### src/rtl/multicycle_control_unit.sv
// Multicycle sequencer: fetch, decode, execute, memory and write-back control for the 16-bit CPU.
// Latency: 3 cycles (branch/jump/nop), 4 (ALU/imm/store), 5 (load) with zero-wait memories.
// Backpressure: FETCH stalls while imem_ready is low; MEM stalls while dmem_ready is low.
module multicycle_control_unit #(
  parameter int CNT_W = 16
) (
  input  logic             clk,
  input  logic             rst,
  output logic             imem_req,
  input  logic             imem_ready,
  input  logic [15:0]      imem_rdata,
  output logic [15:0]      ir,
  output logic [1:0]       imm_src,
  output logic [2:0]       alu_op,
  output logic             alu_src_imm,
  input  logic             zero,
  output logic             dmem_req,
  output logic             dmem_we,
  input  logic             dmem_ready,
  output logic             reg_write,
  output logic [1:0]       wb_sel,
  output logic             pc_write,
  output logic [1:0]       pc_src,
  output logic             halted,
  output logic             illegal,
  output logic [CNT_W-1:0] retired
);

  // Opcodes carried in ir[15:12]
  localparam logic [3:0] OP_ADD   = 4'b0000;
  localparam logic [3:0] OP_SUB   = 4'b0001;
  localparam logic [3:0] OP_AND   = 4'b0010;
  localparam logic [3:0] OP_OR    = 4'b0011;
  localparam logic [3:0] OP_SHL   = 4'b0100;
  localparam logic [3:0] OP_SHR   = 4'b0101;
  localparam logic [3:0] OP_ADDI  = 4'b0110;
  localparam logic [3:0] OP_LOAD  = 4'b0111;
  localparam logic [3:0] OP_STORE = 4'b1000;
  localparam logic [3:0] OP_BEQ   = 4'b1001;
  localparam logic [3:0] OP_JMP   = 4'b1010;
  localparam logic [3:0] OP_BNE   = 4'b1011;
  localparam logic [3:0] OP_NOP   = 4'b1100;
  localparam logic [3:0] OP_LDI   = 4'b1101;
  localparam logic [3:0] OP_HALT  = 4'b1110;
  localparam logic [3:0] OP_ILL   = 4'b1111;

  // ALU function codes
  localparam logic [2:0] ALU_ADD = 3'b000;
  localparam logic [2:0] ALU_SUB = 3'b001;
  localparam logic [2:0] ALU_AND = 3'b010;
  localparam logic [2:0] ALU_OR  = 3'b011;
  localparam logic [2:0] ALU_SHL = 3'b100;
  localparam logic [2:0] ALU_SHR = 3'b101;

  // Write-back and PC source selects
  localparam logic [1:0] WB_ALU  = 2'b00;
  localparam logic [1:0] WB_MEM  = 2'b01;
  localparam logic [1:0] WB_IMM  = 2'b10;
  localparam logic [1:0] PC_INC  = 2'b00;
  localparam logic [1:0] PC_REL  = 2'b01;
  localparam logic [1:0] PC_ABS  = 2'b10;

  typedef enum logic [2:0] {
    S_FETCH  = 3'd0,
    S_DECODE = 3'd1,
    S_EXEC   = 3'd2,
    S_MEM    = 3'd3,
    S_WB     = 3'd4,
    S_HALT   = 3'd5,
    S_TRAP   = 3'd6
  } state_t;

  state_t     state_q;
  state_t     state_d;
  logic [3:0] opcode;
  logic [1:0] imm_src_dec;
  logic       is_mem_op;
  logic       is_pc_only;

  assign opcode = ir[15:12];

  // Opcode classes used by the sequencer: memory ops and ops that retire straight from EXEC
  always_comb begin
    is_mem_op  = (opcode == OP_LOAD) || (opcode == OP_STORE);
    is_pc_only = (opcode == OP_BEQ) || (opcode == OP_BNE) ||
                 (opcode == OP_JMP) || (opcode == OP_NOP);
  end

  // Immediate-format select for the opcode in ir, captured during DECODE
  always_comb begin
    imm_src_dec = 2'b00;
    case (opcode)
      OP_JMP, OP_LDI:                     imm_src_dec = 2'b00;
      OP_LOAD, OP_STORE, OP_BEQ, OP_BNE:  imm_src_dec = 2'b01;
      OP_SHL, OP_SHR:                     imm_src_dec = 2'b10;
      OP_ADDI:                            imm_src_dec = 2'b11;
      default:                            imm_src_dec = 2'b00;
    endcase
  end

  // State register
  always_ff @(posedge clk or posedge rst) begin
    if (rst) state_q <= S_FETCH;
    else     state_q <= state_d;
  end

  // Instruction register: captured on the accepted fetch beat only
  always_ff @(posedge clk or posedge rst) begin
    if (rst)                                     ir <= 16'h0000;
    else if (state_q == S_FETCH && imem_ready)   ir <= imem_rdata;
  end

  // Immediate select register: loaded in DECODE, held until the next DECODE
  always_ff @(posedge clk or posedge rst) begin
    if (rst)                      imm_src <= 2'b00;
    else if (state_q == S_DECODE) imm_src <= imm_src_dec;
  end

  // Retired-instruction counter: one count per PC update, wraps naturally
  always_ff @(posedge clk or posedge rst) begin
    if (rst)           retired <= '0;
    else if (pc_write) retired <= retired + CNT_W'(1);
  end

  // Next-state logic
  always_comb begin
    state_d = state_q;
    case (state_q)
      S_FETCH:  if (imem_ready) state_d = S_DECODE;
      S_DECODE: begin
        if (opcode == OP_HALT)     state_d = S_HALT;
        else if (opcode == OP_ILL) state_d = S_TRAP;
        else                       state_d = S_EXEC;
      end
      S_EXEC: begin
        if (is_pc_only)     state_d = S_FETCH;
        else if (is_mem_op) state_d = S_MEM;
        else                state_d = S_WB;
      end
      S_MEM: begin
        if (dmem_ready) state_d = (opcode == OP_STORE) ? S_FETCH : S_WB;
      end
      S_WB:     state_d = S_FETCH;
      S_HALT:   state_d = S_HALT;
      S_TRAP:   state_d = S_TRAP;
      default:  state_d = S_FETCH;
    endcase
  end

  // Output decode: strobes and selects from state and ir (ready/zero only where they qualify a strobe)
  always_comb begin
    imem_req    = 1'b0;
    dmem_req    = 1'b0;
    dmem_we     = 1'b0;
    reg_write   = 1'b0;
    pc_write    = 1'b0;
    pc_src      = PC_INC;
    wb_sel      = WB_ALU;
    alu_op      = ALU_ADD;
    alu_src_imm = 1'b0;
    halted      = 1'b0;
    illegal     = 1'b0;
    case (state_q)
      // Reset holds the request low so the first fetch appears after rst drops
      S_FETCH: imem_req = ~rst;
      S_EXEC: begin
        case (opcode)
          OP_SUB, OP_BEQ, OP_BNE: alu_op = ALU_SUB;
          OP_AND:                 alu_op = ALU_AND;
          OP_OR:                  alu_op = ALU_OR;
          OP_SHL:                 alu_op = ALU_SHL;
          OP_SHR:                 alu_op = ALU_SHR;
          default:                alu_op = ALU_ADD;
        endcase
        alu_src_imm = (opcode == OP_SHL) || (opcode == OP_SHR) ||
                      (opcode == OP_ADDI) || is_mem_op;
        case (opcode)
          OP_BEQ: begin
            pc_write = 1'b1;
            pc_src   = zero ? PC_REL : PC_INC;
          end
          OP_BNE: begin
            pc_write = 1'b1;
            pc_src   = zero ? PC_INC : PC_REL;
          end
          OP_JMP: begin
            pc_write = 1'b1;
            pc_src   = PC_ABS;
          end
          OP_NOP: begin
            pc_write = 1'b1;
            pc_src   = PC_INC;
          end
          default: ;
        endcase
      end
      S_MEM: begin
        dmem_req = 1'b1;
        dmem_we  = (opcode == OP_STORE);
        // A store retires on its completing beat; a load retires in WB
        if (opcode == OP_STORE && dmem_ready) pc_write = 1'b1;
      end
      S_WB: begin
        reg_write = 1'b1;
        pc_write  = 1'b1;
        case (opcode)
          OP_LOAD: wb_sel = WB_MEM;
          OP_LDI:  wb_sel = WB_IMM;
          default: wb_sel = WB_ALU;
        endcase
      end
      S_HALT:  halted  = 1'b1;
      S_TRAP:  illegal = 1'b1;
      default: ;
    endcase
  end

endmodule

### config.mk
export PLATFORM = ihp-sg13g2
export DESIGN_NAME = multicycle_control_unit
export DESIGN_NICKNAME = d
export VERILOG_FILES = /design/src/rtl/multicycle_control_unit.sv
export SDC_FILE = /design/constraint.sdc
export NUM_CORES = 1
export LEC_CHECK = 0
export BUFFER_PORTS_ARGS = -buffer_cell sg13g2_buf_2
export CAP_MARGIN = 5
export CORE_UTILIZATION = 53
export CTS_BUF_LIST = sg13g2_buf_2
export DETAILED_ROUTE_END_ITERATION = 10
export PLACE_DENSITY = 0.85
export SYNTH_ARGS = -nofsm -noshare
export SYNTH_HDL_FRONTEND = slang
export SYNTH_SLANG_ARGS = --single-unit
### constraint.sdc
create_clock -name clk -period 1.22 [get_ports clk]
set_input_delay 0 -clock clk [delete_from_list [all_inputs] [get_ports clk]]
set_output_delay 0 -clock clk [all_outputs]
set_load 0.01 [all_outputs]
==> impl_metrics.toml, run 1 <==
[drt]
ant_nets = 0
drtIter0Drc = 123
viasPerCell = 5.384
num_vias = 1739
drt-wirelength-per-cell_um = 24.25
wirelength_mm = 7.834
detail_route.first_pass.iterations = 4
drc_errors = 0

[worst_setup_path]
r2r_start = "state_q[1]$_DFFE_PP0P_"
critPathTopFamily = "simple AND/OR/NAND/NOR gates"
crit_path_cell_trace = "buf_1, nor2b_1, and4_1, a221oi_1, buf_8, buf_1, nor3_2, xor2_1"
required_ns = 1.35
worstSetupStartpointType = "register"
critPathCapture = "retired[8]$_DFFE_PP0P_"
cp.arrival_ns = 1.31
worst-r2r-cell-count = 8
crit_buf_inv = 3
worstSetupStartpoint = "state_q[1]$_DFFE_PP0P_"
endpoint_kind = "register"
path_class = "reg2reg"
worstPathMaxFanout = 7
cp_num_cells = 8
max_stage_delay_ns = 0.20
reg2reg_slack_ns = 0.04
cp_slowest_cell = "dfrbpq_2"
crit-reg2reg-capture = "retired[8]$_DFFE_PP0P_"
critPathMostFrequentCell = "buf_1"

[die]
core_um2 = 6401
taps = 0
die_h_um = 116.0
io_pins = 70
initial_utilization = 0.5437
die_w_um = 116.0
rows = 21
dieArea_um2 = 13460

[cts]
clkSinkCount = 37
clkTransAtPathRegs_ns = 0.06
tritoncts = "built"
numCtsBuffers = 9
clock_path_buffers = 2
root_buffer = "buf_2"
h-tree-depth = 3
clk_latency_ns = 0.25

[grt]
grt_overflow = 0
grt_pass1_wl_mm = 11.66
grt_use_total = 0.07932
antenna_found_initial = 0
grt_start_max_net_pins = 9
first_global_vias = 1724

[timing]
tightest_slew_ns = 0.2250
setup-violations-final = 0
drv_fanout = 0
final_hold_viol_count = 0
fin_ws_ns = 0.03661
rsz0062_at_grt = "yes"
max_freq_mhz = 845.0
drv_slew = 0
relSlewSlack = 0.9103
final.period_utilization = 0.9700
post-route-min-period_ns = 1.183
fin_skew_ns = 0.009255

[worst_hold_path]
hold_path.class = "in2out"

[yosys]
ys_seq_area_frac = 0.5209
synthCells = 184
ys.flop_type = "dfrbpq_1"
syn-num-nets = 205
synth_cell_types = 30
syn_area_per_cell_um2 = 18.91
ys_warn_count = 1
syn_area_um2 = 3480
synth_seq_cells = 37

[cells_and_area]
stdcell_count = 323
nNetsFinal = 343
fillers = 265
post-route-util = 0.7636
final_cell_mix = "buf_2 (84), buf_1 (41), dfrbpq_1 (32), dlygate4sd3_1 (18), mux2_1 (17)"
drive_gt1_frac = 0.3375
diodes = 0
area_growth_pct = 40.46
mostFrequentLayoutCell = "buf_2"

[placement]
dp_hpwl_mm = 5.540
io_buffers = 69
dp_slack_ns = -0.03199
place_congestion = 0.5116
place_inst = 275

[power]
peakVddDrop_uv = 3040
p_leak_nw = 133.7
power_density_nw_per_um2 = 428.3
total_power_w = 0.002094

[job]
max_cap_viol_count = 0

[status]
status = "finished clean"
-- worst min path at each step --
stage	from	to	slack [ns]	depth (start not counted)
final	rst	imem_req	0.18	3
after global routing	rst	imem_req	0.19	3
after CTS	imem_ready	state_q[0]$_DFFE_PP0P_	0.009	3
after detailed placement	rst	imem_req	0.19	3
after global placement	rst	imem_req	0.19	3
after floorplan	rst	imem_req	0.04	1
-- sequential cells by signal, indices dropped and copies added (netlist names) --
| name | flops |
|---|---|
| imm_src | 2 |
| retired | 16 |
| ir | 16 |
| state_q | 3 |
-- repair_timing --
item / 4_1_cts / 5_1_grt
setup buffers: 10 / 11
endpoints found under the hold margin: 18 / 1
pin swaps: 4 / 12
hold buffers: 17 / 1
resized for setup: 6 / 22
endpoints found under the setup margin: 6 / 25
-- synthesized netlist by cell type, types with 2 or more instances --
library cell	instances	area, um2
a21oi_1	5	45.36
and2_1	2	18.14
and3_1	2	25.40
buf_1	4	29.03
buf_2	6	54.43
dfrbpq_1	37	1813
inv_1	11	59.88
mux2_1	17	308.4
nand2_1	9	65.32
nand2b_1	5	45.36
nand3_1	8	72.58
nand3b_1	5	63.50
nand4_1	3	32.66
nor2_1	11	79.83
nor2b_1	8	72.58
nor3_1	5	45.36
nor3_2	2	32.66
nor4_1	6	65.32
nor4_2	3	65.32
o21ai_1	9	81.65
or3_1	2	25.40
xnor2_1	8	116.1
xor2_1	9	130.6
-- through the flow --
stage                     area, um2  setup TNS (ns)  hold slack, ns
after floorplan                3480               0         0.03791
after global placement         4213               0          0.1892
after detailed placement       4213        -0.04275          0.1864
after CTS                      4690        -0.05523        0.008733
after global routing           4888         -0.2553          0.1941
final                          4888               0          0.1841
-- worst min-delay path: stages --
cell    delay [ns]
buf_2         0.06
nor4_1        0.04
buf_2         0.08
-- power breakdown --
group / switching, W / internal, W
sequential: 0 / 0.00161
clock: 0.000257 / 0.000152
combinational: 0.0000287 / 0.0000502
-- logic make-up after synthesis --
kind of cell / after synthesis / share of synthesized area
flip-flops: 37 / 0.5209
AO/OA/AOI/OAI: 16 / 0.04379
buffers and inverters: 24 / 0.06517
AND/OR/NAND/NOR: 73 / 0.2106
XOR/XNOR: 17 / 0.07091
multiplexers: 17 / 0.08863
-- area by class of cell --
cell class	count	area [um2]	area share
clock buffers	9	81.65	0.01670
clock inverters	3	16.33	0.003341
inverters	11	65.32	0.01336
multi-input cells	123	1499	0.3066
flip-flops and latches	37	1822	0.3727
repair buffers	140	1404	0.2873
-- layer usage --
| layer | vias to the layer above | wire length, um | GRT usage |
|---|---|---|---|
| Metal5 | - | 0 | 0 |
| Metal3 | 33 | 2916 | 0.1027 |
| Metal2 | 773 | 4763 | 0.2325 |
| Metal4 | 0 | 154 | 0 |
| Metal1 | 933 | - | - |
Power figures use the tool's default switching activity.
==> run 2, diff against run 1 <==
- PLACE_DENSITY: 0.85 -> 0.95
==> run 2 against run 1 <==
The flow now finishes with violations (setup timing); die area unchanged; critical path depth down 1; register-to-register slack worse by 0.09 ns; critical endpoint is now retired[14]$_DFFE_PP0P_.
==> impl_metrics.toml, run 2 (synthesis gave the netlist of run 1 again) <==
[worst_setup_path]
endpoint_kind = "register"
path_class = "reg2reg"
r2r_start = "state_q[2]$_DFFE_PP0P_"
worst-r2r-cell-count = 7
worstSetupStartpointType = "register"
critPathCapture = "retired[14]$_DFFE_PP0P_"
required_ns = 1.31
worstPathMaxFanout = 5
crit-reg2reg-capture = "retired[14]$_DFFE_PP0P_"
cp.arrival_ns = 1.36
worstSetupStartpoint = "state_q[2]$_DFFE_PP0P_"
reg2reg_slack_ns = -0.05

[placement]
dp_slack_ns = -0.06610
placed_area_um2 = 4237
place_congestion = 0.5356
io_buffers = 69
dp_hpwl_mm = 5.906

[cells_and_area]
nNetsFinal = 337
mostFrequentLayoutCell = "buf_2"
fillers = 261
multi_input_area_um2 = 1493
ff_latch_area_um2 = 1822
drive_gt1_frac = 0.3470
post-route-util = 0.7511
largest_registers = "ir (16), retired (16), state_q (3)"
area_growth_pct = 38.16
diodes = 0
final_cell_mix = "buf_2 (83), buf_1 (37), dfrbpq_1 (32), mux2_1 (17), dlygate4sd3_1 (16)"
final_area_um2 = 4808

[cts]
h-tree-depth = 3
clk_latency_ns = 0.25
tritoncts = "built"
numCtsBuffers = 9
clock_path_buffers = 2
root_buffer = "buf_2"
clkSinkCount = 37
clkTransAtPathRegs_ns = 0.07

[timing]
tightest_slew_ns = 0.2242
drv_slew = 0
post-route-min-period_ns = 1.275
relSlewSlack = 0.9106
fin_skew_ns = 0.01891
final_hold_viol_count = 0
drv_fanout = 0
hold_ws_ns = 0.03348
rsz0062_at_grt = "yes"
tns_ns = -0.1364
fin_ws_ns = -0.05490
setup-violations-final = 5
final.period_utilization = 1.045
max_freq_mhz = 784.4

[status]
status = "finished with violations"
violations = "setup timing"

[die]
taps = 0
dieArea_um2 = 13460
core_um2 = 6401
rows = 21
die_h_um = 116.0
io_pins = 70
initial_utilization = 0.5437
die_w_um = 116.0

[worst_hold_path]
hold_path_depth = 4
hold_path.class = "in2reg"

[power]
power_density_nw_per_um2 = 437.4
peakVddDrop_uv = 5160
p_leak_nw = 139.2

[drt]
wirelength_mm = 8.542
drtIter0Drc = 193
drt-wirelength-per-cell_um = 26.95
detail_route.first_pass.iterations = 4
drc_errors = 0
viasPerCell = 5.918
ant_nets = 0
num_vias = 1876

[grt]
grt_pass1_wl_mm = 12.69
grt_overflow = 0
antenna_found_initial = 0
first_global_vias = 1835
grt_start_max_net_pins = 9
grt_use_total = 0.08367

[job]
max_cap_viol_count = 0
==> run 2: critical path, stage by stage, from the launching register on <==
cell	delay, ns
dfrbpq_1	0.20
nand3b_1	0.16
nor4_2	0.14
a221oi_1	0.15
buf_1	0.12
buf_8	0.08
nand3b_1	0.13
xnor2_1	0.13
==> run 2: through the flow <==
stage | std cells | power, W
4_1_cts | 310 | 0.002096
3_5_place_dp | 279 | 0.001676
5_1_grt | 317 | 0.002161
3_3_place_gp | 279 | 0.001675
6_report | 317 | 0.002103
2_1_floorplan | 184 | 0.001645
==> run 2: worst min-delay path by stage <==
| stage | start | endpoint |
|---|---|---|
| final | dmem_ready | state_q[1]$_DFFE_PP0P_ |
| after global routing | imem_ready | state_q[0]$_DFFE_PP0P_ |
| after CTS | dmem_ready | state_q[1]$_DFFE_PP0P_ |
| after detailed placement | rst | imem_req |
| after global placement | imem_rdata[6] | ir[6]$_DFFE_PP0P_ |
| after floorplan | rst | imem_req |
==> run 2: power by group <==
| part | total, W | switching [W] | internal (W) |
|---|---|---|---|
| combinational | 0.0000778 | 0.0000297 | 0.0000480 |
| clock | 0.000421 | 0.000268 | 0.000153 |
| sequential | 0.00160 | 0 | 0.00160 |
| total | 0.00210 | 0.000298 | 0.00180 |
==> run 2: repair_timing <==
item	CTS	global route
pin swaps	1	14
gates resized for setup	2	23
setup buffers	3	7
hold endpoints to repair	16	0
hold buffers	16	0
setup endpoints to repair	6	34
==> run 2: layout make-up <==
| class | count | share of cell area |
|---|---|---|
| inverters | 11 | 0.01358 |
| clock inverters | 3 | 0.003396 |
| clock buffers | 9 | 0.01698 |
| multi-input cells | 123 | 0.3106 |
| flip-flops and latches | 37 | 0.3789 |
| repair buffers | 134 | 0.2766 |
==> run 2: metal layers <==
layer / vias up / wire length [um] / track usage
Metal4: 0 / 502 / 0.001405
Metal5: - / 0 / 0
Metal1: 922 / - / -
Metal2: 864 / 4813 / 0.2448
Metal3: 90 / 3226 / 0.1077
==> run 3, diff against run 2 <==
- CORE_ASPECT_RATIO: not set -> 1.5
- MAX_ROUTING_LAYER: not set -> Metal4
- PLACE_DENSITY: 0.95 -> 0.84
==> run 3 against run 2 <==
The flow now finishes without violations; critical path depth unchanged; final cell count down 0.32%; first-iteration DRC count down 19%; register-to-register slack better by 0.09 ns; non-clock buffer count down 1; sequential power about the same; sequential share of layout area up 0.30 points; final area down 0.79%; power down 0.28%; largest cell class unchanged.
==> impl_metrics.toml, run 3 (synthesis gave the netlist of run 1 again) <==
[status]
status = "finished clean"

[die]
core_um2 = 6214
initial_utilization = 0.5600
dieArea_um2 = 13580
taps = 0
io_pins = 70
die_h_um = 134.2
die_w_um = 101.2
rows = 25

[timing]
tightest_slew_ns = 0.2287
setup-violations-final = 0
drv_slew = 0
tns_ns = 0
fin_skew_ns = 0.008551
final_hold_viol_count = 0
final.period_utilization = 0.9720
fin_ws_ns = 0.03422
drv_fanout = 0
relSlewSlack = 0.9088
max_freq_mhz = 843.3
post-route-min-period_ns = 1.186
rsz0062_at_grt = "yes"
hold_ws_ns = 0.08972

[cells_and_area]
post-route-util = 0.7676
nNetsFinal = 336
final_cell_mix = "buf_2 (88), buf_1 (34), dfrbpq_1 (32), dlygate4sd3_1 (18), mux2_1 (17)"
drive_gt1_frac = 0.3418
diodes = 0
largest_registers = "ir (16), retired (16), state_q (3)"
mostFrequentLayoutCell = "buf_2"
area_growth_pct = 37.07
final_area_um2 = 4770

[worst_setup_path]
worstSetupStartpointType = "register"
crit-reg2reg-capture = "retired[2]$_DFFE_PP0P_"
worstPathMaxFanout = 8
worst-r2r-cell-count = 7
required_ns = 1.35
endpoint_kind = "register"
path_class = "reg2reg"
cp.arrival_ns = 1.32
reg2reg_slack_ns = 0.03
r2r_start = "state_q[1]$_DFFE_PP0P_"

[cts]
h-tree-depth = 3
numCtsBuffers = 9
tritoncts = "built"
clock_path_buffers = 2
clkTransAtPathRegs_ns = 0.06
root_buffer = "buf_2"
clk_latency_ns = 0.25
clkSinkCount = 37

[drt]
wl_metal2_mm = 4.478
wl_metal3_mm = 2.963
detail_route.first_pass.iterations = 4
viasPerCell = 5.712
wl_metal4_um = 451
wirelength_mm = 7.893
num_vias = 1805
drtIter0Drc = 156
drt-wirelength-per-cell_um = 24.98
ant_nets = 0
drc_errors = 0

[power]
p_leak_nw = 124.8
peakVddDrop_uv = 6035
power_density_nw_per_um2 = 439.7

[placement]
placed_area_um2 = 4222
io_buffers = 69
dp_hpwl_mm = 5.805
place_congestion = 0.6597
dp_slack_ns = 0.02394

[grt]
grt_start_max_net_pins = 9
first_global_vias = 1790
antenna_found_initial = 0
grt_pass1_wl_mm = 11.97
grt_use_total = 0.1154
grt_overflow = 0

[job]
max_cap_viol_count = 0

[worst_hold_path]
hold_path.class = "in2async"
-- run 3: changes by cell type in the layout (fill, tap and decap cells not counted), sizes merged --
cell         delta
dlygate4sd3     +2
buf             -3
-- run 3: critical path, cell delays in order, from the launching register on --
cell and delay [ns]:
dfrbpq_2 0.21, nand3b_1 0.12, nor4_2 0.16, a221oi_1 0.13
buf_8 0.11, buf_8 0.08, nand3b_1 0.13, xnor2_1 0.12
-- run 3: worst max-delay path by stage --
| stage | from | end | slack (ns) | cells after the start |
|---|---|---|---|---|
| after floorplan | state_q[2]$_DFFE_PP0P_ | retired[11]$_DFFE_PP0P_ | 0.06 | 8 |
| after CTS | ir[14]$_DFFE_PP0P_ | retired[10]$_DFFE_PP0P_ | 0.003 | 7 |
| final | state_q[1]$_DFFE_PP0P_ | retired[2]$_DFFE_PP0P_ | 0.03 | 7 |
| after global placement | ir[12]$_DFFE_PP0P_ | retired[8]$_DFFE_PP0P_ | 0.06 | 7 |
| after global routing | state_q[1]$_DFFE_PP0P_ | pc_write | -0.07 | 7 |
| after detailed placement | ir[14]$_DFFE_PP0P_ | retired[2]$_DFFE_PP0P_ | 0.02 | 7 |
-- run 3: layout make-up --
class                      instances  area, um2
clock buffer                       9      81.65
clock inverter                     3      16.33
fill                             266       1444
inverter                          11      59.88
multi-input combinational        123       1486
sequential                        37       1822
timing repair buffer             133       1305
-- run 3: timing repair --
item,4_1_cts,5_1_grt
pin swaps,1,14
endpoints found under the setup margin,2,24
hold buffers,17,1
hold endpoints to repair,17,1
setup buffers,2,8
gates resized for setup,4,17
-- run 3: power by group --
group / internal (W) / switching, W
Sequential: 0.00161 / 0
Combinational: 0.0000506 / 0.0000295
Clock: 0.000152 / 0.000259
-- run 3: layer usage --
| metal | global-route usage | share of wire | vias up |
|---|---|---|---|
| Metal1 | - | - | 916 |
| Metal2 | 0.2349 | 0.57 | 824 |
| Metal3 | 0.1090 | 0.38 | 65 |
| Metal4 | 0.005170 | 0.057 | 0 |
| Metal5 | - | 0 | - |
-- run 3: through the flow --
step	power, W	instances
finish	0.002097	316
global route	0.002162	316
CTS	0.002102	307
detailed placement	0.001675	276
global placement	0.001674	276
floorplan	0.001645	184
